This design was run with modified .lib files in place of the original ASAP7 PDK's. Gate delays, capacitances and power were changed (see the excerpt below), so these are not the results of the original ASAP7. The PDK's .lef, .gds and wire RC files are unchanged.

[config.mk]
export PLATFORM = asap7
export DESIGN_NAME = id_ex_stage
export DESIGN_NICKNAME = d
export VERILOG_FILES = /design/src/rtl/pipeline_pkg.sv /design/src/rtl/load_use_detector.sv /design/src/rtl/id_ex_stage.sv
export SDC_FILE = /design/constraint.sdc
export NUM_CORES = 1
export LEC_CHECK = 0
export ABC_CLOCK_PERIOD_IN_PS = 250
export BC_NLDM_LIB_FILES = /design/modified/asap7sc7p5t_AO_RVT_FF_nldm_211120.lib /design/modified/asap7sc7p5t_INVBUF_RVT_FF_nldm_220122.lib /design/modified/asap7sc7p5t_OA_RVT_FF_nldm_211120.lib /design/modified/asap7sc7p5t_SIMPLE_RVT_FF_nldm_211120.lib /design/modified/asap7sc7p5t_SEQ_RVT_FF_nldm_220123.lib
export BUFFER_PORTS_ARGS = -buffer_cell BUFx2_ASAP7_75t_R
export CORE_AREA = 1 1 15.2 29.5
export CORNER = BC
export DETAILED_ROUTE_END_ITERATION = 10
export DIE_AREA = 0 0 16.2 30.5
export GPL_TIMING_DRIVEN = 0
export PLACE_DENSITY_LB_ADDON = 0.1
export SLEW_MARGIN = 0
export SYNTH_ARGS = -nofsm -noshare
export SYNTH_HDL_FRONTEND = slang
export SYNTH_SLANG_ARGS = --single-unit
[constraint.sdc]
# times in ps, capacitances in fF
create_clock -name clk -period 250 [get_ports clk]
set_input_delay 0 -clock clk [delete_from_list [all_inputs] [get_ports clk]]
set_output_delay 0 -clock clk [all_outputs]
set_load 2 [all_outputs]
[src/rtl/pipeline_pkg.sv]
// Shared pipeline definitions: control bundle layout, ALU op encodings and the bubble constant.
package pipeline_pkg;

    localparam int unsigned CTRL_W          = 10;
    localparam int unsigned CTRL_ALU_OP_LSB = 0;
    localparam int unsigned CTRL_BRANCH     = 4;
    localparam int unsigned CTRL_ALU_SRC    = 5;
    localparam int unsigned CTRL_MEM_TO_REG = 6;
    localparam int unsigned CTRL_MEM_WRITE  = 7;
    localparam int unsigned CTRL_MEM_READ   = 8;
    localparam int unsigned CTRL_REG_WRITE  = 9;

    typedef enum logic [3:0] {
        ALU_ADD  = 4'd0,
        ALU_SUB  = 4'd1,
        ALU_AND  = 4'd2,
        ALU_OR   = 4'd3,
        ALU_XOR  = 4'd4,
        ALU_SLL  = 4'd5,
        ALU_SRL  = 4'd6,
        ALU_SRA  = 4'd7,
        ALU_SLT  = 4'd8,
        ALU_SLTU = 4'd9
    } alu_op_e;

    localparam logic [CTRL_W-1:0] CTRL_NOP = '0;

    function automatic logic [CTRL_W-1:0] make_ctrl(
        input logic    reg_write_en,
        input logic    mem_read,
        input logic    mem_write,
        input logic    mem_to_reg,
        input logic    alu_src,
        input logic    branch,
        input alu_op_e alu_op
    );
        logic [CTRL_W-1:0] c;
        c = CTRL_NOP;
        c[CTRL_REG_WRITE]                    = reg_write_en;
        c[CTRL_MEM_READ]                     = mem_read;
        c[CTRL_MEM_WRITE]                    = mem_write;
        c[CTRL_MEM_TO_REG]                   = mem_to_reg;
        c[CTRL_ALU_SRC]                      = alu_src;
        c[CTRL_BRANCH]                       = branch;
        c[CTRL_ALU_OP_LSB+3:CTRL_ALU_OP_LSB] = alu_op;
        return c;
    endfunction

endpackage

[src/rtl/load_use_detector.sv]
// Combinational load-use hazard detection between the load in EX and the instruction in ID.
module load_use_detector (
    input  logic       ex_valid,
    input  logic       ex_mem_read,
    input  logic [4:0] ex_rd,
    input  logic       id_valid,
    input  logic [4:0] id_rs1,
    input  logic [4:0] id_rs2,
    input  logic       id_uses_rs1,
    input  logic       id_uses_rs2,
    output logic       hazard
);

    logic rs1_match;
    logic rs2_match;

    // A matching index only counts when the source is actually read.
    assign rs1_match = id_uses_rs1 && (id_rs1 == ex_rd);
    assign rs2_match = id_uses_rs2 && (id_rs2 == ex_rd);
    assign hazard    = ex_valid && ex_mem_read && (ex_rd != 5'd0) && id_valid
                       && (rs1_match || rs2_match);

endmodule

[src/rtl/id_ex_stage.sv]
// ID/EX pipeline register with load-use stall, EX-driven flush and saturating event counters.
module id_ex_stage
    import pipeline_pkg::*;
#(
    parameter int unsigned XLEN  = 64,
    parameter int unsigned CNT_W = 32
) (
    input  logic              clk,
    input  logic              rst_n,
    input  logic              id_valid,
    input  logic [XLEN-1:0]   id_pc,
    input  logic [4:0]        id_rs1,
    input  logic [4:0]        id_rs2,
    input  logic [4:0]        id_rd,
    input  logic              id_uses_rs1,
    input  logic              id_uses_rs2,
    input  logic [XLEN-1:0]   id_rs1_data,
    input  logic [XLEN-1:0]   id_rs2_data,
    input  logic [XLEN-1:0]   id_imm,
    input  logic [CTRL_W-1:0] id_ctrl,
    input  logic              ex_flush,
    output logic              ID_EX_valid,
    output logic [XLEN-1:0]   ID_EX_pc,
    output logic [4:0]        ID_EX_rs1,
    output logic [4:0]        ID_EX_rs2,
    output logic [4:0]        ID_EX_rd,
    output logic [XLEN-1:0]   ID_EX_rs1_data,
    output logic [XLEN-1:0]   ID_EX_rs2_data,
    output logic [XLEN-1:0]   ID_EX_imm,
    output logic [CTRL_W-1:0] ID_EX_ctrl,
    output logic              ID_EX_reg_write_en,
    output logic              ID_EX_mem_read,
    output logic              pc_write_en,
    output logic              if_id_write_en,
    output logic              if_id_flush,
    output logic [CNT_W-1:0]  stall_count,
    output logic [CNT_W-1:0]  flush_count
);

    logic hazard;
    logic stall;
    logic capture;

    load_use_detector u_detector (
        .ex_valid    (ID_EX_valid),
        .ex_mem_read (ID_EX_mem_read),
        .ex_rd       (ID_EX_rd),
        .id_valid    (id_valid),
        .id_rs1      (id_rs1),
        .id_rs2      (id_rs2),
        .id_uses_rs1 (id_uses_rs1),
        .id_uses_rs2 (id_uses_rs2),
        .hazard      (hazard)
    );

    assign ID_EX_reg_write_en = ID_EX_ctrl[CTRL_REG_WRITE];
    assign ID_EX_mem_read     = ID_EX_ctrl[CTRL_MEM_READ];

    // Flush outranks the stall: a flushed consumer must not freeze the front end.
    assign stall          = hazard && !ex_flush;
    assign capture        = !ex_flush && !hazard;
    assign pc_write_en    = !stall;
    assign if_id_write_en = !stall;
    assign if_id_flush    = ex_flush;

    always_ff @(posedge clk or negedge rst_n) begin
        if (!rst_n) begin
            ID_EX_valid    <= 1'b0;
            ID_EX_pc       <= '0;
            ID_EX_rs1      <= '0;
            ID_EX_rs2      <= '0;
            ID_EX_rd       <= '0;
            ID_EX_rs1_data <= '0;
            ID_EX_rs2_data <= '0;
            ID_EX_imm      <= '0;
            ID_EX_ctrl     <= CTRL_NOP;
        end else if (capture) begin
            ID_EX_valid    <= id_valid;
            ID_EX_pc       <= id_pc;
            ID_EX_rs1      <= id_rs1;
            ID_EX_rs2      <= id_rs2;
            ID_EX_rd       <= id_rd;
            ID_EX_rs1_data <= id_rs1_data;
            ID_EX_rs2_data <= id_rs2_data;
            ID_EX_imm      <= id_imm;
            ID_EX_ctrl     <= id_valid ? id_ctrl : CTRL_NOP;
        end else begin
            ID_EX_valid    <= 1'b0;
            ID_EX_pc       <= '0;
            ID_EX_rs1      <= '0;
            ID_EX_rs2      <= '0;
            ID_EX_rd       <= '0;
            ID_EX_rs1_data <= '0;
            ID_EX_rs2_data <= '0;
            ID_EX_imm      <= '0;
            ID_EX_ctrl     <= CTRL_NOP;
        end
    end

    always_ff @(posedge clk or negedge rst_n) begin
        if (!rst_n) begin
            stall_count <= '0;
            flush_count <= '0;
        end else begin
            if (stall && (stall_count != '1)) begin
                stall_count <= stall_count + 1'b1;
            end
            if (ex_flush && (flush_count != '1)) begin
                flush_count <= flush_count + 1'b1;
            end
        end
    end

endmodule
[asap7_excerpts/config.mk]
# Some lines of asap7/config.mk
# The design's config.mk overrides what is set with ?=.
export DONT_USE_CELLS          = *x1p*_ASAP7* *xp*_ASAP7*
export DONT_USE_CELLS          += SDF* ICG*
export IO_PLACER_H             ?= M4
export IO_PLACER_V             ?= M5
export MIN_ROUTING_LAYER       ?= M2
export MIN_CLK_ROUTING_LAYER   ?= M4
export MAX_ROUTING_LAYER       ?= M7
[asap7_excerpts/tech.lef]
# Some lines of asap7/lef/asap7_tech_1x_201209.lef
LAYER M2
  TYPE ROUTING ;
  DIRECTION HORIZONTAL ;
  WIDTH 0.018 ;
  PITCH 0.045 0.036 ;
END M2
LAYER M3
  TYPE ROUTING ;
  DIRECTION VERTICAL ;
  PITCH 0.036 ;
  WIDTH 0.018 ;
END M3
LAYER M4
  TYPE ROUTING ;
  DIRECTION HORIZONTAL ;
  PITCH 0.048 ;
  WIDTH 0.024 ;
END M4
LAYER M5
  TYPE ROUTING ;
  DIRECTION VERTICAL ;
  PITCH 0.048 ;
  WIDTH 0.024 ;
END M5
LAYER M6
  TYPE ROUTING ;
  DIRECTION HORIZONTAL ;
  PITCH 0.064 ;
  WIDTH 0.032 ;
END M6
LAYER M7
  TYPE ROUTING ;
  DIRECTION VERTICAL ;
  PITCH 0.064 ;
  WIDTH 0.032 ;
  TYPE ROUTING ;
  DIRECTION VERTICAL ;
END M7
# Some lines of asap7/lef/asap7sc7p5t_28_R_1x_220121a.lef
SITE asap7sc7p5t
  CLASS CORE ;
  SIZE 0.054 BY 0.270 ;
END asap7sc7p5t
[asap7_excerpts/setRC.tcl]
# Some lines of asap7/setRC.tcl
# kohm/um and fF/um, for estimates until the routed wires are extracted.
set_layer_rc -layer M2 -resistance 4.62311E-02 -capacitance 1.84542E-01
set_layer_rc -layer M3 -resistance 3.63251E-02 -capacitance 1.53955E-01
set_layer_rc -layer M4 -resistance 2.03083E-02 -capacitance 1.89434E-01
set_layer_rc -layer M5 -resistance 1.93005E-02 -capacitance 1.71593E-01
set_layer_rc -layer M6 -resistance 1.18619E-02 -capacitance 1.76146E-01
set_layer_rc -layer M7 -resistance 1.25311E-02 -capacitance 1.47030E-01
set_wire_rc -signal -resistance 3.23151E-02 -capacitance 1.73323E-01
set_wire_rc -clock -resistance 5.13971E-02 -capacitance 1.44549E-01
[asap7_excerpts/modified/cells.lib]
/* modified .lib (not the original values) */
/* An excerpt, not the whole library; the values are the modified ones that the flow read. Cells:
   for some kinds of gate, the type with the most instances after synthesis of the first run. Some
   cells of the worst setup path after synthesis of the first run are included. Delay tables are
   given for some arcs of that path, cut to the rows and columns near its slews and loads. Of an
   arc's conditions, only those that set its delay on the path are kept. The other tables are
   samples, cut to their first index points. All files have the units and conditions of the first.
   Other cells, attributes and tables are omitted. */
/* /design/modified/asap7sc7p5t_AO_RVT_FF_nldm_211120.lib (modified) */
library (asap7sc7p5t_AO_RVT_FF_nldm_211120) {
  delay_model : table_lookup;
  capacitive_load_unit (1,ff);
  leakage_power_unit : "1pW";
  time_unit : "1ps";
  voltage_unit : "1V";
  nom_voltage : 0.77;
  lu_table_template (delay_template_7x7_x1) {
    variable_1 : input_net_transition;
    variable_2 : total_output_net_capacitance;
  }
  cell (AOI21x1_ASAP7_75t_R) {
    area : 0.11664;
    leakage_power () {
      value : 43.628;
    }
    pin (Y) {
      direction : output;
      function : "(!A1 * !B) + (!A2 * !B)";
      timing () {
        related_pin : "A1";
        timing_sense : negative_unate;
        timing_type : combinational;
        cell_rise (delay_template_7x7_x1) {
          index_1 ("5, 10, 20");
          index_2 ("0.36, 0.72");
          values ( \
            "5.07292, 5.95371", \
            "5.8721, 6.85127", \
            "6.9655, 8.09298" \
          );
        }
      }
    }
    pin (A1) {
      direction : input;
      capacitance : 1.21499;
    }
    pin (A2) {
      direction : input;
      capacitance : 1.06797;
    }
    pin (B) {
      direction : input;
      capacitance : 1.21679;
    }
  }
}
/* /design/modified/asap7sc7p5t_INVBUF_RVT_FF_nldm_220122.lib (modified) */
library (asap7sc7p5t_INVBUF_RVT_FF_nldm_211120) {
  lu_table_template (delay_template_7x7_x1) {
    variable_1 : input_net_transition;
    variable_2 : total_output_net_capacitance;
  }
  power_lut_template (power_template_7x7_x1) {
    variable_1 : input_transition_time;
    variable_2 : total_output_net_capacitance;
  }
  cell (BUFx2_ASAP7_75t_R) {
    area : 0.0729;
    leakage_power () {
      value : 73.062;
    }
    pin (Y) {
      direction : output;
      function : "A";
    }
    pin (A) {
      direction : input;
      capacitance : 0.669369;
    }
  }
  cell (BUFx6f_ASAP7_75t_R) {
    area : 0.1458;
    pin (Y) {
      direction : output;
      function : "A";
      timing () {
        related_pin : "A";
        timing_sense : positive_unate;
        timing_type : combinational;
        cell_rise (delay_template_7x7_x1) {
          index_1 ("10, 20, 40");
          index_2 ("2.88, 5.76, 11.52");
          values ( \
            "11.7348, 13.2897, 15.9687", \
            "14.0672, 15.6401, 18.3307", \
            "17.2625, 18.8795, 21.6376" \
          );
        }
      }
    }
    pin (A) {
      direction : input;
      capacitance : 1.54647;
    }
  }
  cell (INVx1_ASAP7_75t_R) {
    area : 0.04374;
    leakage_power () {
      value : 31.6377;
    }
    pin (Y) {
      direction : output;
      function : "!A";
      timing () {
        related_pin : "A";
        timing_sense : negative_unate;
        timing_type : combinational;
        cell_rise (delay_template_7x7_x1) {
          index_1 ("5, 10, 20");
          index_2 ("0.72, 1.44, 2.88");
          values ( \
            "4.73622, 6.5371, 10.0635", \
            "6.08402, 8.07062, 11.5811", \
            "7.99143, 10.6302, 14.7884" \
          );
        }
      }
      internal_power () {
        related_pin : "A";
        rise_power (power_template_7x7_x1) {
          index_1 ("5, 10, 20");
          index_2 ("0.72, 1.44, 2.88");
          values ( \
            "0.117086, 0.120587, 0.123461", \
            "0.112733, 0.114841, 0.116974", \
            "0.114254, 0.115077, 0.115764" \
          );
        }
      }
    }
    pin (A) {
      direction : input;
      capacitance : 0.60167;
    }
  }
}
/* /design/modified/asap7sc7p5t_OA_RVT_FF_nldm_211120.lib (modified) */
library (asap7sc7p5t_OA_RVT_FF_nldm_211120) {
  lu_table_template (delay_template_7x7_x1) {
    variable_1 : input_net_transition;
    variable_2 : total_output_net_capacitance;
  }
  cell (OA21x2_ASAP7_75t_R) {
    area : 0.10206;
    leakage_power () {
      value : 129.048;
    }
    pin (Y) {
      direction : output;
      function : "(A1 * B) + (A2 * B)";
    }
    pin (A1) {
      direction : input;
      capacitance : 0.717294;
    }
    pin (A2) {
      direction : input;
      capacitance : 0.752248;
    }
    pin (B) {
      direction : input;
      capacitance : 0.738132;
    }
  }
  cell (OAI21x1_ASAP7_75t_R) {
    area : 0.11664;
    pin (Y) {
      direction : output;
      function : "(!A1 * !A2) + (!B)";
      timing () {
        related_pin : "A1";
        timing_sense : negative_unate;
        timing_type : combinational;
        cell_rise (delay_template_7x7_x1) {
          index_1 ("5, 10, 20");
          index_2 ("2.88, 5.76");
          values ( \
            "8.34561, 12.974", \
            "9.28223, 13.8918", \
            "11.3132, 15.9604" \
          );
        }
      }
    }
    pin (A1) {
      direction : input;
      capacitance : 1.43748;
    }
    pin (A2) {
      direction : input;
      capacitance : 1.25155;
    }
    pin (B) {
      direction : input;
      capacitance : 1.59951;
    }
  }
}
/* /design/modified/asap7sc7p5t_SIMPLE_RVT_FF_nldm_211120.lib (modified) */
library (asap7sc7p5t_SIMPLE_RVT_FF_nldm_250407) {
  lu_table_template (delay_template_7x7) {
    variable_1 : input_net_transition;
    variable_2 : total_output_net_capacitance;
  }
  power_lut_template (power_template_7x7) {
    variable_1 : input_transition_time;
    variable_2 : total_output_net_capacitance;
  }
  cell (AND2x2_ASAP7_75t_R) {
    area : 0.08748;
    cell_leakage_power : 100.528;
    leakage_power () {
      value : 100.528;
    }
    pin (Y) {
      direction : output;
      function : "(A * B)";
      timing () {
        related_pin : "A";
        timing_sense : positive_unate;
        timing_type : combinational;
        cell_rise (delay_template_7x7) {
          index_1 ("5, 10");
          index_2 ("1.44, 2.88, 5.76");
          values ( \
            "10.1153, 11.8473, 14.8351", \
            "10.7904, 12.5208, 15.5046" \
          );
        }
      }
      internal_power () {
        related_pin : "B";
        rise_power (power_template_7x7) {
          index_1 ("5, 10");
          index_2 ("1.44, 2.88, 5.76");
          values ( \
            "0.646771, 0.668369, 0.689157", \
            "0.636991, 0.65587, 0.678761" \
          );
        }
      }
    }
    pin (A) {
      direction : input;
      capacitance : 0.429801;
    }
    pin (B) {
      direction : input;
      capacitance : 0.438528;
    }
  }
  cell (NAND2x1_ASAP7_75t_R) {
    area : 0.08748;
    cell_leakage_power : 78.1344;
    leakage_power () {
      value : 78.1344;
    }
    pin (Y) {
      direction : output;
      function : "(!A) + (!B)";
      timing () {
        related_pin : "A";
        timing_sense : negative_unate;
        timing_type : combinational;
        cell_rise (delay_template_7x7) {
          index_1 ("5, 10, 20");
          index_2 ("0.72, 1.44, 2.88");
          values ( \
            "4.96316, 6.24461, 8.73555", \
            "6.01215, 7.30125, 9.80915", \
            "7.86835, 9.40218, 12.009" \
          );
        }
      }
    }
    pin (A) {
      direction : input;
      capacitance : 1.0574;
    }
    pin (B) {
      direction : input;
      capacitance : 1.05894;
    }
  }
  cell (NOR2x1_ASAP7_75t_R) {
    area : 0.08748;
    cell_leakage_power : 25.6888;
    leakage_power () {
      value : 25.6888;
    }
    pin (Y) {
      direction : output;
      function : "(!A * !B)";
      timing () {
        related_pin : "A";
        timing_sense : negative_unate;
        timing_type : combinational;
        cell_rise (delay_template_7x7) {
          index_1 ("5, 10, 20");
          index_2 ("0.72, 1.44");
          values ( \
            "7.00172, 8.95111", \
            "8.25938, 10.271", \
            "9.87965, 12.278" \
          );
        }
      }
    }
    pin (A) {
      direction : input;
      capacitance : 0.91513;
    }
    pin (B) {
      direction : input;
      capacitance : 0.92752;
    }
  }
  cell (OR3x1_ASAP7_75t_R) {
    area : 0.08748;
    cell_leakage_power : 84.4558;
    leakage_power () {
      value : 84.4558;
    }
    pin (Y) {
      direction : output;
      function : "(A) + (B) + (C)";
    }
    pin (A) {
      direction : input;
      capacitance : 0.562178;
    }
    pin (B) {
      direction : input;
      capacitance : 0.527341;
    }
    pin (C) {
      direction : input;
      capacitance : 0.55579;
    }
  }
  cell (OR4x1_ASAP7_75t_R) {
    area : 0.10206;
    pin (Y) {
      direction : output;
      function : "(A) + (B) + (C) + (D)";
      timing () {
        related_pin : "C";
        timing_sense : positive_unate;
        timing_type : combinational;
        cell_fall (delay_template_7x7) {
          index_1 ("5, 10");
          index_2 ("0.72, 1.44, 2.88, 5.76");
          values ( \
            "17.0075, 18.9675, 22.1665, 27.5524", \
            "17.615, 19.566, 22.7686, 28.1557" \
          );
        }
      }
    }
    pin (A) {
      direction : input;
      capacitance : 0.56496;
    }
    pin (B) {
      direction : input;
      capacitance : 0.527735;
    }
    pin (C) {
      direction : input;
      capacitance : 0.526607;
    }
    pin (D) {
      direction : input;
      capacitance : 0.542181;
    }
  }
  cell (OR4x2_ASAP7_75t_R) {
    area : 0.11664;
    pin (Y) {
      direction : output;
      function : "(A) + (B) + (C) + (D)";
      timing () {
        related_pin : "D";
        timing_sense : positive_unate;
        timing_type : combinational;
        cell_fall (delay_template_7x7) {
          index_1 ("10, 20");
          index_2 ("1.44, 2.88, 5.76");
          values ( \
            "22.0398, 24.2687, 27.832", \
            "23.037, 25.2648, 28.8306" \
          );
        }
      }
    }
    pin (A) {
      direction : input;
      capacitance : 0.56498;
    }
    pin (B) {
      direction : input;
      capacitance : 0.528014;
    }
    pin (C) {
      direction : input;
      capacitance : 0.526047;
    }
    pin (D) {
      direction : input;
      capacitance : 0.541555;
    }
  }
  cell (OR5x1_ASAP7_75t_R) {
    area : 0.11664;
    pin (Y) {
      direction : output;
      function : "(A) + (B) + (C) + (D) + (E)";
      timing () {
        related_pin : "E";
        timing_sense : positive_unate;
        timing_type : combinational;
        cell_rise (delay_template_7x7) {
          index_1 ("5, 10");
          index_2 ("1.44, 2.88");
          values ( \
            "11.5077, 14.3629", \
            "12.5869, 15.4394" \
          );
        }
      }
    }
    pin (A) {
      direction : input;
      capacitance : 0.487912;
    }
    pin (B) {
      direction : input;
      capacitance : 0.449331;
    }
    pin (C) {
      direction : input;
      capacitance : 0.447608;
    }
    pin (D) {
      direction : input;
      capacitance : 0.447957;
    }
    pin (E) {
      direction : input;
      capacitance : 0.483018;
    }
  }
  cell (TIEHIx1_ASAP7_75t_R) {
    area : 0.04374;
    cell_leakage_power : 0.864846;
    leakage_power () {
      value : 0.864846;
    }
    pin (H) {
      direction : output;
      function : "1";
    }
  }
  cell (XNOR2x1_ASAP7_75t_R) {
    area : 0.17496;
    pin (Y) {
      direction : output;
      function : "(A * B) + (!A * !B)";
      timing () {
        related_pin : "B";
        timing_sense : positive_unate;
        timing_type : combinational;
        when : "A";
        cell_rise (delay_template_7x7) {
          index_1 ("5, 10");
          index_2 ("0.72, 1.44");
          values ( \
            "13.0332, 14.3491", \
            "13.8752, 15.1871" \
          );
        }
      }
    }
    pin (A) {
      direction : input;
      capacitance : 1.59716;
    }
    pin (B) {
      direction : input;
      capacitance : 1.61428;
    }
  }
  cell (XNOR2x2_ASAP7_75t_R) {
    area : 0.16038;
    cell_leakage_power : 149.734;
    leakage_power () {
      value : 149.734;
    }
    pin (Y) {
      direction : output;
      function : "(A * B) + (!A * !B)";
    }
    pin (A) {
      direction : input;
      capacitance : 1.02813;
    }
    pin (B) {
      direction : input;
      capacitance : 0.963623;
    }
  }
}
/* /design/modified/asap7sc7p5t_SEQ_RVT_FF_nldm_220123.lib (modified) */
library (asap7sc7p5t_SEQ_RVT_FF_nldm_220123) {
  lu_table_template (delay_template_7x7) {
    variable_1 : input_net_transition;
    variable_2 : total_output_net_capacitance;
  }
  power_lut_template (passive_power_template_7x1) {
    variable_1 : input_transition_time;
  }
  cell (DFFASRHQNx1_ASAP7_75t_R) {
    area : 0.37908;
    leakage_power () {
      value : 127.75;
    }
    pin (QN) {
      direction : output;
      function : "IQN";
      timing () {
        related_pin : "CLK";
        timing_sense : non_unate;
        timing_type : rising_edge;
        cell_fall (delay_template_7x7) {
          index_1 ("5, 10");
          index_2 ("2.88, 5.76, 11.52");
          values ( \
            "30.3918, 36.6534, 46.7517", \
            "31.3914, 37.6512, 47.7491" \
          );
        }
      }
    }
    pin (CLK) {
      direction : input;
      capacitance : 0.447805;
      internal_power () {
        when : "(!D * !RESETN * !SETN * !QN)";
        rise_power (passive_power_template_7x1) {
          index_1 ("5, 10");
          values ( \
            "0.344535, 0.33955" \
          );
        }
      }
    }
    pin (D) {
      direction : input;
      capacitance : 0.554852;
    }
    pin (RESETN) {
      direction : input;
      capacitance : 0.714589;
    }
    pin (SETN) {
      direction : input;
      capacitance : 1.03637;
    }
    ff (IQN,IQNN) {
      clear : "!SETN";
      clocked_on : "CLK";
      next_state : "!D";
      preset : "!RESETN";
    }
  }
}
# results with the modified .lib
# After elaboration in Yosys (flattened, before gate mapping)
# Index checks and enable logic that the tools add are counted.
[classes] add_sub_neg=2 eq_ne=4 n_reduce_logical=15 muxes=10
[op_table] operator="$mux 64" count=4
[op_table] operator="$add 32x1->32 const B" count=2
[op_table] operator="$ne 32x32->1 const B" count=2
[op_table] operator="$mux 10" count=2
[op_table] operator="$mux 5" count=3
[op_table] operator="$eq 5x5->1" count=2
[op_table] operator="$logic_and 1x1->1" count=10
[op_table] operator="$reduce_bool 5->1" count=1
[op_table] operator="$logic_not 1->1" count=3
[op_table] operator="$logic_or 1x1->1" count=1
[op_table] operator="$mux 1" count=1
[totals] input_bits=287 word_cells=42 output_inout_bits=351 register_bits=346

# Longest topological paths before layout
# Gate-level depths: netlist of the first run.
[depth] ltp_word=7 depth_mapped=9

# By module
# Synthesis of the first run repeated with hierarchy kept, for this count alone.
[hier_totals] cells_unflattened=1215 area_unflattened_um2=197.676
[by_module_without_submodules] mod="id_ex_stage" cells_each=1198 n_inst=1 seq_area_each_um2=131.162 area_per_inst_um2=195.255
[by_module_without_submodules] mod="load_use_detector" cells_each=17 n_inst=1 seq_area_each_um2=0.000 area_per_inst_um2=2.420

# Worst setup path before layout of the first run
# OpenSTA, ideal clock, no wires.
[synth_timing] path_kind="register -> register" startpoint="reg flush_count[0]" endpoint="reg flush_count[27]" setup_ps=9.8 path_stages_with_launch=10 required_time_ps=240.2 arrival_ps=176.7 slack_ps=63.5 path_buffers=3 cell_sequence="DFFASRHQNx1 OR4x2 OR4x2 BUFx6f OR4x1 BUFx6f OAI21x1 BUFx6f OR5x1 XNOR2x1"
[synth_via] elab_chain_cells=2
[synth_rtl] element="start: declaration" line_no="id_ex_stage.sv:37" rtl="output logic [CNT_W-1:0] flush_count"
[synth_rtl] element="start signal: assignment" line_no="id_ex_stage.sv:109" rtl="flush_count <= flush_count + 1'b1;"
[synth_rtl] element="parallel branches: the longest is 2 deep, another holds $add 32x1->32"
# Several ways; the timed one is not identified.
# A chain may end at the register's enable or synchronous reset.

# The excerpt's cells in the synthesized netlist of the first run
[synth_cell_usage] cell="INVx1" count=350 total_area_um2=15.309
[synth_cell_usage] cell="DFFASRHQNx1" count=346 total_area_um2=131.162
[synth_cell_usage] cell="AND2x2" count=279 total_area_um2=24.407
[synth_cell_usage] cell="BUFx2" count=40 total_area_um2=2.916
[synth_cell_usage] cell="OR3x1" count=32 total_area_um2=2.799
[synth_cell_usage] cell="OR4x1" count=27 total_area_um2=2.756
[synth_cell_usage] cell="XNOR2x2" count=24 total_area_um2=3.849
[synth_cell_usage] cell="XNOR2x1" count=16 total_area_um2=2.799
[synth_cell_usage] cell="NOR2x1" count=13 total_area_um2=1.137
[synth_cell_usage] cell="OA21x2" count=11 total_area_um2=1.123
[synth_cell_usage] cell="OR4x2" count=8 total_area_um2=0.933
[synth_cell_usage] cell="OR5x1" count=8 total_area_um2=0.933
[synth_cell_usage] cell="AOI21x1" count=7 total_area_um2=0.816
[synth_cell_usage] cell="OAI21x1" count=6 total_area_um2=0.700
[synth_cell_usage] cell="NAND2x1" count=6 total_area_um2=0.525
[synth_cell_usage] cell="BUFx6f" count=4 total_area_um2=0.583
[synth_cell_usage] cell="TIEHIx1" count=1 total_area_um2=0.044
[synth_cell_usage] cell="types not in the excerpt (16)" count=49 total_area_um2=5.876
[synth_cell_usage] cell="all cells" count=1227 total_area_um2=198.667

# Cell delays on the worst setup path before layout of the first run
# OpenSTA, ideal clock, no wires.
[synth_launch] path_kind="register -> register" launch_clock_arrival_ps=0.0
[synth_path_arcs] cell="DFFASRHQNx1" pins="CLK to QN" edges="rise to fall" in_slew_ps=0.0 fanout=5 output_load_fF=3.22 cell_delay_ps=30.1 out_arrival_ps=30.1
[synth_path_arcs] cell="OR4x2" pins="D to Y" edges="fall to fall" in_slew_ps=18.5 fanout=5 output_load_fF=4.39 cell_delay_ps=27.0 out_arrival_ps=57.1
[synth_path_arcs] cell="OR4x2" pins="C to Y" edges="fall to fall" in_slew_ps=13.5 fanout=1 output_load_fF=1.54 cell_delay_ps=22.4 out_arrival_ps=79.5
[synth_path_arcs] cell="BUFx6f" pins="A to Y" edges="fall to fall" in_slew_ps=8.4 fanout=10 output_load_fF=5.92 cell_delay_ps=13.4 out_arrival_ps=92.8
[synth_path_arcs] cell="OR4x1" pins="C to Y" edges="fall to fall" in_slew_ps=7.8 fanout=1 output_load_fF=1.54 cell_delay_ps=19.5 out_arrival_ps=112.4
[synth_path_arcs] cell="BUFx6f" pins="A to Y" edges="fall to fall" in_slew_ps=9.7 fanout=9 output_load_fF=6.05 cell_delay_ps=13.8 out_arrival_ps=126.2
[synth_path_arcs] cell="OAI21x1" pins="A1 to Y" edges="fall to rise" in_slew_ps=7.9 fanout=3 output_load_fF=3.63 cell_delay_ps=10.1 out_arrival_ps=136.3
[synth_path_arcs] cell="BUFx6f" pins="A to Y" edges="rise to rise" in_slew_ps=16.8 fanout=10 output_load_fF=5.11 cell_delay_ps=14.5 out_arrival_ps=150.8
[synth_path_arcs] cell="OR5x1" pins="E to Y" edges="rise to rise" in_slew_ps=8.0 fanout=1 output_load_fF=1.60 cell_delay_ps=12.5 out_arrival_ps=163.3
[synth_path_arcs] cell="XNOR2x1" pins="B to Y" edges="rise to rise" in_slew_ps=9.0 fanout=1 output_load_fF=0.55 cell_delay_ps=13.4 out_arrival_ps=176.7
[synth_capture] arrival_ps=176.7 required_time_ps=240.2 slack_ps=63.5

# results with the modified .lib
==> results of run 1 <==
## path summary, 6_finish.rpt
path                                              from                           end  slack (ps)
max in group clk                 ID_EX_rd[1]$_DFF_PN0_                   pc_write_en          39
max                                              rst_n  ID_EX_rs1_data[24]$_DFF_PN0_          12
min                                    id_rs1_data[11]  ID_EX_rs1_data[11]$_DFF_PN0_         -27
min in group asynchronous                        rst_n   stall_count[13]$_DFFE_PN0P_          -8
min reg2reg                flush_count[31]$_DFFE_PN0P_   flush_count[31]$_DFFE_PN0P_          26
max reg2reg                 flush_count[0]$_DFFE_PN0P_   flush_count[27]$_DFFE_PN0P_          47
## state kept, by name, indices dropped and copies added, names as in the netlist
register	cells
ID_EX_rs1	5
ID_EX_rs2	5
ID_EX_valid	1
flush_count	32
stall_count	32
ID_EX_rs1_data	64
ID_EX_pc	64
ID_EX_ctrl	10
ID_EX_imm	64
ID_EX_rs2_data	64
ID_EX_rd	5
## timing repair
item	4_1_cts	5_1_grt
setup endpoints to repair	0	0
hold endpoints to repair	473	321
setup buffers	0	0
hold buffers	491	588
## power groups by stage
stage | Clock, uW | Combinational, uW | Sequential [uW]
after floorplan | 0 | 358 | 1720
after global placement | 0 | 646 | 1740
after detailed placement | 0 | 658 | 1730
after CTS | 1130 | 826 | 1690
after global routing | 1190 | 1130 | 1700
final | 1150 | 1100 | 1700
## cells by family after synthesis
logic type,count (synthesis),share of synthesized area
compound gates,33,0.0192
xor+xnor,49,0.0407
buf+inv,395,0.0951
flops,346,0.660
other cells,1,0.000220
simple gates,403,0.185
## area by class of cell
cell class	instances	area, um2
flip-flops and latches	346	131
well taps	210	6.12
clock inverters	5	0.335
fillers	1269	50.1
tie cells	346	15.1
clock buffers	17	4.61
repair buffers	1719	126
inverters	350	15.3
plain buffers	45	3.59
multi-input cells	485	48.6
## synthesized netlist by cell type (2+ instances only)
cell type / n
DFFASRHQNx1: 346
BUFx6f: 4
OR3x1: 32
AO21x1: 4
OR5x1: 8
BUFx2: 40
NOR2x1: 13
XNOR2x2: 24
OR4x1: 27
OR4x2: 8
NAND2x1: 6
OAI21x1: 6
OA21x2: 11
XNOR2x1: 16
INVx1: 350
AND5x1: 2
NOR3x1: 3
OR2x2: 6
AOI21x1: 7
AND4x1: 2
XOR2x2: 9
OR3x4: 4
AND2x2: 279
AND3x1: 11
## metrics by stage
| stage | TNS [ps] | cells | cell area [um2] |
|---|---|---|---|
| floorplan | 0 | 1572 | 214 |
| global route | 0 | 3523 | 351 |
| finish | 0 | 3523 | 351 |
| global placement | -41462 | 2419 | 266 |
| detailed placement | 0 | 2422 | 267 |
| CTS | 0 | 2935 | 308 |
## worst reg2reg max path, stage delays in order, from the launching register on
cell and delay [ps]:
DFFASRHQNx1 35, OR4x2 29, OR4x2 24, BUFx6f 14
OR4x1 21, BUFx6f 14, OAI21x1 12, BUFx6f 16
OR5x1 14, XNOR2x1 14
## metal layers
| layer | up-vias | part of all wire |
|---|---|---|
| M1 | 7276 | - |
| M2 | 10960 | 0.26 |
| M3 | 2884 | 0.48 |
| M4 | 274 | 0.22 |
| M5 | 4 | 0.040 |
| M6 | 0 | 0.00024 |
| M7 | - | 0 |
==> results.md, run 1 <==
- Vias per cell: 6.07
- Core area: 401 um2
- M2 Wirelength: 2170 um
- Clock tree buffer depth: 3
- Setup WS pre-CTS: 53.8 ps
- Max Fclk: 4.19 GHz
- Count of cell types in the netlist: 33
- CP max FO: 100
- CTS H-tree depth: 1
- Resized Gates After CTS: 0
- Fin. Hold Viols: 174
- # port buffers: 637
- Row count: 105
- Yosys top cell area share: 0.660
- Die area: 494 um2
- Outcome: finished with violations
- Sequential share of the synthesized area: 0.660
- Number of synthesis warnings: 1
- GR Util M3: 0.255
- Top cell type by total area after synthesis: DFFASRHQNx1
- Worst Hold Path Cells: 4
- Kind of critical path: in2async
- Grt ovf: 0
- Die width: 16.2 um
- Switching share of power: 0.310
- Violated checks: negative hold slack
- Sink Count: 346
- Synthesized flop and latch total: 346
- Initial drt markers: 537
- Cells after synthesis: 1,227
- M2 Use GR: 0.302
- Worst Slack Setup Final: 11.6 ps
- Leakage: 0.152 uW
- Vias in the first global route: 15,707
- Critical-path top delay cell: BUFx2
- Final RePlAce weighted congestion: 0.592
- Slowest stage delay, CP: 64 ps
- Max VDD drop: 7.29 mV
- Clock Skew: 8.28 ps
- R2R depth: 9
- Buffers & Inverters on Critical Path: 6
- M3 wire len: 4050 um
- Wire per inst: 2.37 um
- Top post-synthesis cells by area: DFFASRHQNx1 66%, AND2x2 12%, INVx1 7.7%
- Worst Hold Class: in2reg
- Internal power: 2730 uW
- Asr flop ratio synth: 1.00
- Chip height: 30.5 um
- CP Cell Sequence: BUFx2 -> BUFx6f -> BUFx2 -> BUFx16f -> BUFx16f -> BUFx16f
- Pre-antenna DRT Iters: 4
- Fin nets: 3,594
- Detail Route Antenna Nets: 0
- Via count: 21,398
- First-pass GRT wire length: 8680 um
- Total power: 3950 uW
- Initial Util: 0.495
- Slew headroom: 0.145
- GR M4 Demand/Resource: 0.106
- Avg Synthesized Cell Area: 0.162 um2
- Share of layout cells above drive strength 1: 0.643
- Synthesized area: 199 um2
- Final setup fails: 0
- Commonest non-fill, non-tap cells in the layout: 1,755 x BUFx2, 352 x INVx1, 346 x DFFASRHQNx1, 346 x TIEHIx1, 279 x AND2x2
- Most used cell, CP: BUFx16f
- CTS clk-pin slew, worst paths: 16 ps
- Most common cell after layout, fill and taps aside: BUFx2
- Worst path arrival time: 311 ps
- WL final: 8360 um
- Combinational Power Share: 0.278
- Clock latency on the worst-skew pair: 62 ps
- Delay-heaviest family, CP: buffers and inverters
- Worst setup SP type: input port
- CTS Buf Count: 14
- Fin crit period: 238 ps
- Worst path depth: 6
- Pwr per Cell Area: 11,300 nW/um2
- Clock tree root buffer cell: BUFx8
- M4 WL: 1800 um
- DRC viols: 0
- Slew Limit Fails: 0
- Final HPWL DP: 4010 um
- Worst hold slack: -26.8 ps
- CP required: 322 ps
- CTS tree: done
- Busiest layer in global routing: M2
- Crit path capture type: asynchronous set/reset pin
- GRT Total Usage: 0.139
- Final Cycle Share: 0.954
- Worst Max-Slew Pin Slew: 274 ps
- Max-cap viol count: 0
- Num ports: 638
- Switching power: 1230 uW
- RSZ-0062 raised after global routing: no
- Final core utilization: 0.875
- Seq pwr share: 0.430
- Pin count of the biggest net entering global routing: 101
- # diodes: 0
- Syn-to-layout area delta: 76.7%
- Post-synth top flop: DFFASRHQNx1
- Clock share of power: 0.292
Note: power is estimated with default switching activity, not from simulation.
==> run 2, diff against run 1 <==
--- a/config.mk
+++ b/config.mk
@@ -16,2 +16,3 @@
 export PLACE_DENSITY_LB_ADDON = 0.1
+export SETUP_SLACK_MARGIN = 20.0
 export SLEW_MARGIN = 0
@@ -20 +21,2 @@
 export SYNTH_SLANG_ARGS = --single-unit
+export TNS_END_PERCENT = 50
==> constraint.sdc (replaced) <==
# times in ps, capacitances in fF
create_clock -name clk -period 250 [get_ports clk]
set_input_delay 50 -clock clk [delete_from_list [all_inputs] [get_ports clk]]
set_output_delay 50 -clock clk [all_outputs]
set_load 2 [all_outputs]
# results with the modified .lib
==> run 2 against run 1 <==
  * The run now ends clean
  * Routed wire length is 36% lower
  * Register-to-register slack better by 4 ps
  * Worst setup slack worse by 5.2 ps
  * Power is 9.6% lower
  * Non-clock buffer count is 797 lower
  * Clock skew is 0.19 ps higher
  * Flip-flop and latch count stayed put
  * Largest cell class unchanged
  * Largest power group unchanged
==> results.md, run 2 (synthesized netlist as in run 1, its figures left out) <==
- Outcome: complete, no violations (was finished with violations)
- # port buffers: 637 (unchanged)
- DRC viols: 0 (unchanged)
- Switching power: 1050 uW (was 1230 uW)
- Pin count of the biggest net entering global routing: 101 (unchanged)
- Die area: 494 um2 (unchanged)
- Initial drt markers: 435 (was 537)
- CP max FO: 4 (was 100)
- CTS Buf Count: 14 (unchanged)
- FF-to-FF End: flush_count[15]$_DFFE_PN0P_ (was flush_count[27]$_DFFE_PN0P_)
- Crit path capture type: primary output (was asynchronous set/reset pin)
- Syn-to-layout area delta: 47.6% (was 76.7%)
- Final cell count without fillers: 2,726 (was 3,523)
- Kind of critical path: reg2out (was in2async)
- RSZ-0062 raised after global routing: yes (was no)
- Commonest non-fill, non-tap cells in the layout: 954 x BUFx2, 352 x INVx1, 346 x DFFASRHQNx1, 346 x TIEHIx1, 279 x AND2x2 (was 1,755 x BUFx2, 352 x INVx1, 346 x DFFASRHQNx1, 346 x TIEHIx1, 279 x AND2x2)
- Die width: 16.2 um (unchanged)
- CTS H-tree depth: 1 (unchanged)
- Sink Count: 346 (unchanged)
- Crit path from: ID_EX_rd[4]$_DFF_PN0_ (was rst_n)
- Pre-antenna DRT Iters: 4 (unchanged)
- Final HPWL DP: 4010 um (unchanged)
- Num ports: 638 (unchanged)
- Worst Max-Slew Pin Slew: 232 ps (was 274 ps)
- Clock latency on the worst-skew pair: 62 ps (about the same)
- Clock tree buffer depth: 3 (unchanged)
- Via count: 15,225 (was 21,398)
- CTS tree: done (unchanged)
- Final Cycle Share: 0.974 (was 0.954)
- Combinational Power Share: 0.215 (was 0.278)
- Worst hold slack: 4.47 ps (was -26.8 ps)
- Clock share of power: 0.314 (was 0.292)
- Detail Route Antenna Nets: 0 (unchanged)
- Final setup fails: 0 (unchanged)
- Grt ovf: 0 (unchanged)
- Switching share of power: 0.293 (was 0.310)
- R2R depth: 9 (unchanged)
- WL final: 5350 um (was 8360 um)
- Final Cell Area: 293 um2 (was 351 um2)
- CP Capture Point: pc_write_en (was ID_EX_rs1_data[24]$_DFF_PN0_)
- GRT Total Usage: 0.129 (was 0.139)
- # diodes: 0 (unchanged)
- Vias per cell: 5.59 (was 6.07)
- Critical-path top delay cell: DFFASRHQNx1 (was BUFx2)
- First-pass GRT wire length: 8120 um (was 8680 um)
- Most used cell, CP: BUFx6f (was BUFx16f)
- CTS clk-pin slew, worst paths: 18 ps (was 16 ps)
- Cells after DPL: 2,422 (unchanged)
- Fin. Hold Viols: 0 (was 174)
- Fill cells: 1,958 (was 1,269)
- Worst path arrival time: 194 ps (was 311 ps)
- Max VDD drop: 7.39 mV (was 7.29 mV)
- Final RePlAce weighted congestion: 0.592 (unchanged)
- Slowest stage delay, CP: 34 ps (was 64 ps)
- Slew headroom: 0.275 (was 0.145)
- Seq pwr share: 0.472 (was 0.430)
- Setup_tns: 0 ps (unchanged)
- CP required: 200 ps (was 322 ps)
- Fin nets: 2,797 (was 3,594)
- R2r startpoint: flush_count[0]$_DFFE_PN0P_ (unchanged)
- Clock Skew: 8.47 ps (was 8.28 ps)
- Chip height: 30.5 um (unchanged)
- Leakage: 0.123 uW (was 0.152 uW)
- CP Cell Sequence: XOR2x2 -> AND5x2 -> AOI22x1 -> OR2x2 -> BUFx6f -> BUFx6f -> BUFx6f (was BUFx2 -> BUFx6f -> BUFx2 -> BUFx16f -> BUFx16f -> BUFx16f)
- Max-cap viol count: 0 (unchanged)
- Share of layout cells above drive strength 1: 0.530 (was 0.643)
- Slew Limit Fails: 0 (unchanged)
- Core area: 401 um2 (unchanged)
- R2r setup slk: 51 ps (was 47 ps)
- Pwr per Cell Area: 12,200 nW/um2 (was 11,300 nW/um2)
- Clock tree root buffer cell: BUFx8 (unchanged)
- Worst setup SP type: flop (was input port)
- Wire per inst: 1.96 um (was 2.37 um)
- Row count: 105 (unchanged)
- Worst Hold Class: in2reg (unchanged)
- Vias in the first global route: 14,493 (was 15,707)
- Initial Util: 0.495 (unchanged)
- Max Fclk: 4.11 GHz (was 4.19 GHz)
- Placed cell area: 267 um2 (unchanged)
- Internal power: 2530 uW (was 2730 uW)
- Fin crit period: 244 ps (was 238 ps)
- Most common cell after layout, fill and taps aside: BUFx2 (unchanged)
run 2: changes by cell type in the layout (fill, tap and decap cells not counted), sizes merged:
cell / before / now
BUF: 1781 / 984
run 2: worst min path at each step:
stage                                 from                     endpoint  slack [ps]  depth (start not counted)
4_1_cts                         id_imm[10]      ID_EX_imm[10]$_DFF_PN0_         0.3                          2
3_3_place_gp   flush_count[31]$_DFFE_PN0P_  flush_count[31]$_DFFE_PN0P_          25                          1
6_report                         id_rs2[4]       ID_EX_rs2[4]$_DFF_PN0_           4                          2
2_1_floorplan  flush_count[31]$_DFFE_PN0P_  flush_count[31]$_DFFE_PN0P_          23                          1
5_1_grt                          id_rs2[4]       ID_EX_rs2[4]$_DFF_PN0_         0.7                          2
3_5_place_dp   flush_count[31]$_DFFE_PN0P_  flush_count[31]$_DFFE_PN0P_          25                          1
run 2: through the flow:
step | utilization | setup WS (ps) | power [uW]
floorplan | - | 58.0 | 2070
global placement | 0.664 | -204 | 2390
detailed placement | 0.667 | 28.1 | 2380
CTS | 0.730 | 6.32 | 3590
global route | 0.731 | 0.690 | 3680
finish | 0.731 | 6.40 | 3580
run 2: repair_timing:
item	in CTS	in global routing
endpoints found under the setup margin	2	2
hold buffers	277	4
gates resized for setup	7	0
hold endpoints to repair	279	4
setup buffers	1	0
cloned	0	0
pin swaps	6	0
run 2: cell type report:
class | count | area (um2) | share of cell area
sequential | 346 | 131 | 0.447
clock inverter | 5 | 0.335 | 0.00114
buffer | 45 | 3.73 | 0.0127
inverter | 350 | 15.3 | 0.0522
timing repair buffer | 922 | 68.1 | 0.232
tap | 210 | 6.12 | 0.0209
clock buffer | 17 | 4.61 | 0.0157
multi-input combinational | 485 | 48.7 | 0.166
tie | 346 | 15.1 | 0.0516
run 2: power by group through the flow:
stage / Sequential [uW] / Clock [uW] / Combinational (uW)
after floorplan: 1720 / 0 / 358
after global placement: 1740 / 0 / 646
after detailed placement: 1730 / 0 / 658
after CTS: 1690 / 1130 / 762
after global routing: 1690 / 1180 / 805
final: 1690 / 1120 / 767
run 2: metal layers:
metal	routed length, um	track usage
M2	1670	0.282
M3	2290	0.237
M4	1220	0.102
M5	173	0.0265
M6	0	0
M7	0	0
run 2: worst max-delay path, delay by kind of cell (launching register included):
kind | cells | cell delay [ps]
buffers and inverters | 3 | 32
AOI/OAI and AO/OA | 1 | 7
xor gates and xnor gates | 1 | 24
DFF | 1 | 34
and+or+nand+nor | 2 | 33
==> run 3, diff against run 2 <==
Settings changed: CELL_PAD_IN_SITES_DETAIL_PLACEMENT set to 1, CELL_PAD_IN_SITES_GLOBAL_PLACEMENT set to 2, CORE_AREA 1 1 15.2 29.5 to 1 1 18.8 36.6, DIE_AREA 0 0 16.2 30.5 to 0 0 19.8 37.6.
# results with the modified .lib
==> run 3 against run 2 <==
  * Sequential share of layout area decreased by 0.39 points
  * Die area is 51% higher
  * Clock skew fell by 2.6 ps
  * Worst setup slack worse by 3.8 ps
  * Clock-buffer cell count rose by 3
  * First-iteration DRC count is 54% lower
  * Routed wire length rose by 12%
  * Critical path type unchanged
  * Critical endpoint unchanged
  * Largest cell class unchanged
==> results.md, run 3 (synthesized netlist as in run 1, its figures left out) <==
- Multi-input gate area: 48.7 um2 (unchanged)
- Die area: 744 um2 (was 494 um2)
- Pin count of the biggest net entering global routing: 100 (was 101)
- Vias per cell: 5.44 (was 5.59)
- Commonest non-fill, non-tap cells in the layout: 958 x BUFx2, 352 x INVx1, 346 x DFFASRHQNx1, 346 x TIEHIx1, 279 x AND2x2 (was 954 x BUFx2, 352 x INVx1, 346 x DFFASRHQNx1, 346 x TIEHIx1, 279 x AND2x2)
- First-pass GRT wire length: 8910 um (was 8120 um)
- GRT Total Usage: 0.0959 (was 0.129)
- Clock latency on the worst-skew pair: 63 ps (was 62 ps)
- Kind of critical path: reg2out (unchanged)
- Seq pwr share: 0.464 (was 0.472)
- Clock share of power: 0.325 (was 0.314)
- Via count: 15,147 (was 15,225)
- CTS H-tree depth: 1 (unchanged)
- Max Fclk: 4.04 GHz (was 4.11 GHz)
- Hold path start: id_imm[57] (was id_rs2[4])
- CTS Buf Count: 15 (was 14)
- Sink Count: 346 (unchanged)
- Initial drt markers: 200 (was 435)
- Critical-path top delay cell: DFFASRHQNx1 (unchanged)
- Syn-to-layout area delta: 48.9% (was 47.6%)
- Vias in the first global route: 15,325 (was 14,493)
- Register area: 131 um2 (unchanged)
- RSZ-0062 raised after global routing: yes (unchanged)
- Max VDD drop: 5.24 mV (was 7.39 mV)
- Worst path arrival time: 197 ps (was 194 ps)
- M4 WL: 1090 um (was 1220 um)
- Clock tree buffer depth: 3 (unchanged)
- M3 wire len: 2570 um (was 2290 um)
- R2r startpoint: flush_count[0]$_DFFE_PN0P_ (unchanged)
- M2 Wirelength: 2110 um (was 1670 um)
- Switching share of power: 0.295 (was 0.293)
- Worst setup SP type: flop (unchanged)
- Total power: 3640 uW (was 3580 uW)
- Detail Route Antenna Nets: 0 (unchanged)
- Combinational Power Share: 0.211 (was 0.215)
- Die width: 19.8 um (was 16.2 um)
- DRC viols: 0 (unchanged)
- Wire per inst: 2.16 um (was 1.96 um)
- Worst Hold Class: in2reg (unchanged)
- # port buffers: 637 (unchanged)
- Final setup fails: 0 (unchanged)
- Share of layout cells above drive strength 1: 0.532 (was 0.530)
- Pwr per Cell Area: 12,300 nW/um2 (was 12,200 nW/um2)
- # diodes: 0 (unchanged)
- Slew headroom: 0.159 (was 0.275)
- Fin. Hold Viols: 0 (unchanged)
- Final HPWL DP: 4720 um (was 4010 um)
- Core area: 628 um2 (was 401 um2)
- Clock tree root buffer cell: BUFx8 (unchanged)
- CTS tree: done (unchanged)
- Final Cell Area: 296 um2 (was 293 um2)
- Most common cell after layout, fill and taps aside: BUFx2 (unchanged)
- CP max FO: 3 (was 4)
- Leakage: 0.124 uW (was 0.123 uW)
- Num ports: 638 (unchanged)
- CP Cell Sequence: XOR2x2 -> AND5x2 -> AOI22x1 -> OR2x2 -> BUFx6f -> BUFx6f -> BUFx6f (unchanged)
- Slowest stage delay, CP: 34 ps (about the same)
- Internal power: 2570 uW (was 2530 uW)
- Row count: 131 (was 105)
- Most used cell, CP: BUFx6f (unchanged)
- WL final: 6010 um (was 5350 um)
- Crit path from: ID_EX_rd[1]$_DFF_PN0_ (was ID_EX_rd[4]$_DFF_PN0_)
- CP required: 200 ps (about the same)
- Max-cap viol count: 0 (unchanged)
- Initial Util: 0.316 (was 0.495)
- Pre-antenna DRT Iters: 4 (unchanged)
- Grt ovf: 0 (unchanged)
- Fin crit period: 247 ps (was 244 ps)
- Slew Limit Fails: 0 (unchanged)
- Fill cells: 4,390 (was 1,958)
- Placed cell area: 269 um2 (was 267 um2)
- Outcome: complete, no violations (unchanged)
- CTS clk-pin slew, worst paths: 16 ps (was 18 ps)
- Worst Max-Slew Pin Slew: 269 ps (was 232 ps)
- Final RePlAce weighted congestion: 0.573 (was 0.592)
- Chip height: 37.6 um (was 30.5 um)
- Switching power: 1070 uW (was 1050 uW)
- Final Cycle Share: 0.990 (was 0.974)
- Crit path capture type: primary output (unchanged)
- Fin nets: 2,803 (was 2,797)
- Clock Skew: 5.92 ps (was 8.47 ps)
==> run 3: worst paths after layout <==
path	to	slack [ps]	cells after the start
setup / recovery	pc_write_en	3	7
hold / removal	ID_EX_imm[57]$_DFF_PN0_	5	3
setup reg to reg	flush_count[15]$_DFFE_PN0P_	46	9
hold reg to reg	flush_count[31]$_DFFE_PN0P_	25	1
max in group asynchronous	ID_EX_pc[9]$_DFF_PN0_	68	5
min in group asynchronous	ID_EX_imm[58]$_DFF_PN0_	12	3
==> run 3: metrics by stage <==
stage	TNS, ps	worst slack [ps]	hold slack (ps)	util	cells
finish	0	2.60	5.33	0.471	2786
global route	-9.19	-8.16	0.143	0.471	2786
CTS	-3.90	-3.90	0.462	0.471	2786
detailed placement	0	24.4	24.4	0.428	2474
global placement	-62883	-214	24.9	0.426	2471
floorplan	0	58.0	23.4	-	1572
==> run 3: routing by layer <==
metal  vias up  part of all wire  track usage
M7           -                 0            0
M6           0                 0            0
M5           0             0.038       0.0251
M4         196              0.18       0.0687
M3        1123              0.43        0.177
M2        8140              0.35        0.206
M1        5688                 -            -
==> run 3: timing repair <==
action,CTS,global route
resized for setup,7,0
hold buffers,285,0
hold endpoints to repair,304,0
pin swaps,7,1
gates cloned,0,0
endpoints found under the setup margin,2,2
setup buffers,2,0
==> run 3: power groups by stage <==
stage	Combinational, uW	Sequential, uW	Clock (uW)
after detailed placement	665	1730	0
after floorplan	358	1720	0
final	769	1690	1180
after CTS	774	1690	1220
after global placement	654	1740	0
after global routing	812	1690	1270
==> run 3: area by class of cell <==
class / count / area share
plain buffers: 45 / 0.0126
clock buffers: 20 / 0.0168
clock inverters: 5 / 0.00217
inverters: 350 / 0.0518
multi-input cells: 485 / 0.165
flip-flops and latches: 346 / 0.443
well taps: 262 / 0.0258
tie cells: 346 / 0.0512
repair buffers: 927 / 0.232
==> run 3: worst max-delay path, delay by kind of cell, from the launching register on <==
family / cells / cell delay (ps)
DFF: 1 / 34
buffers and inverters: 3 / 33
and+or+nand+nor: 2 / 33
xor gates and xnor gates: 1 / 24
AOI/OAI and AO/OA: 1 / 8
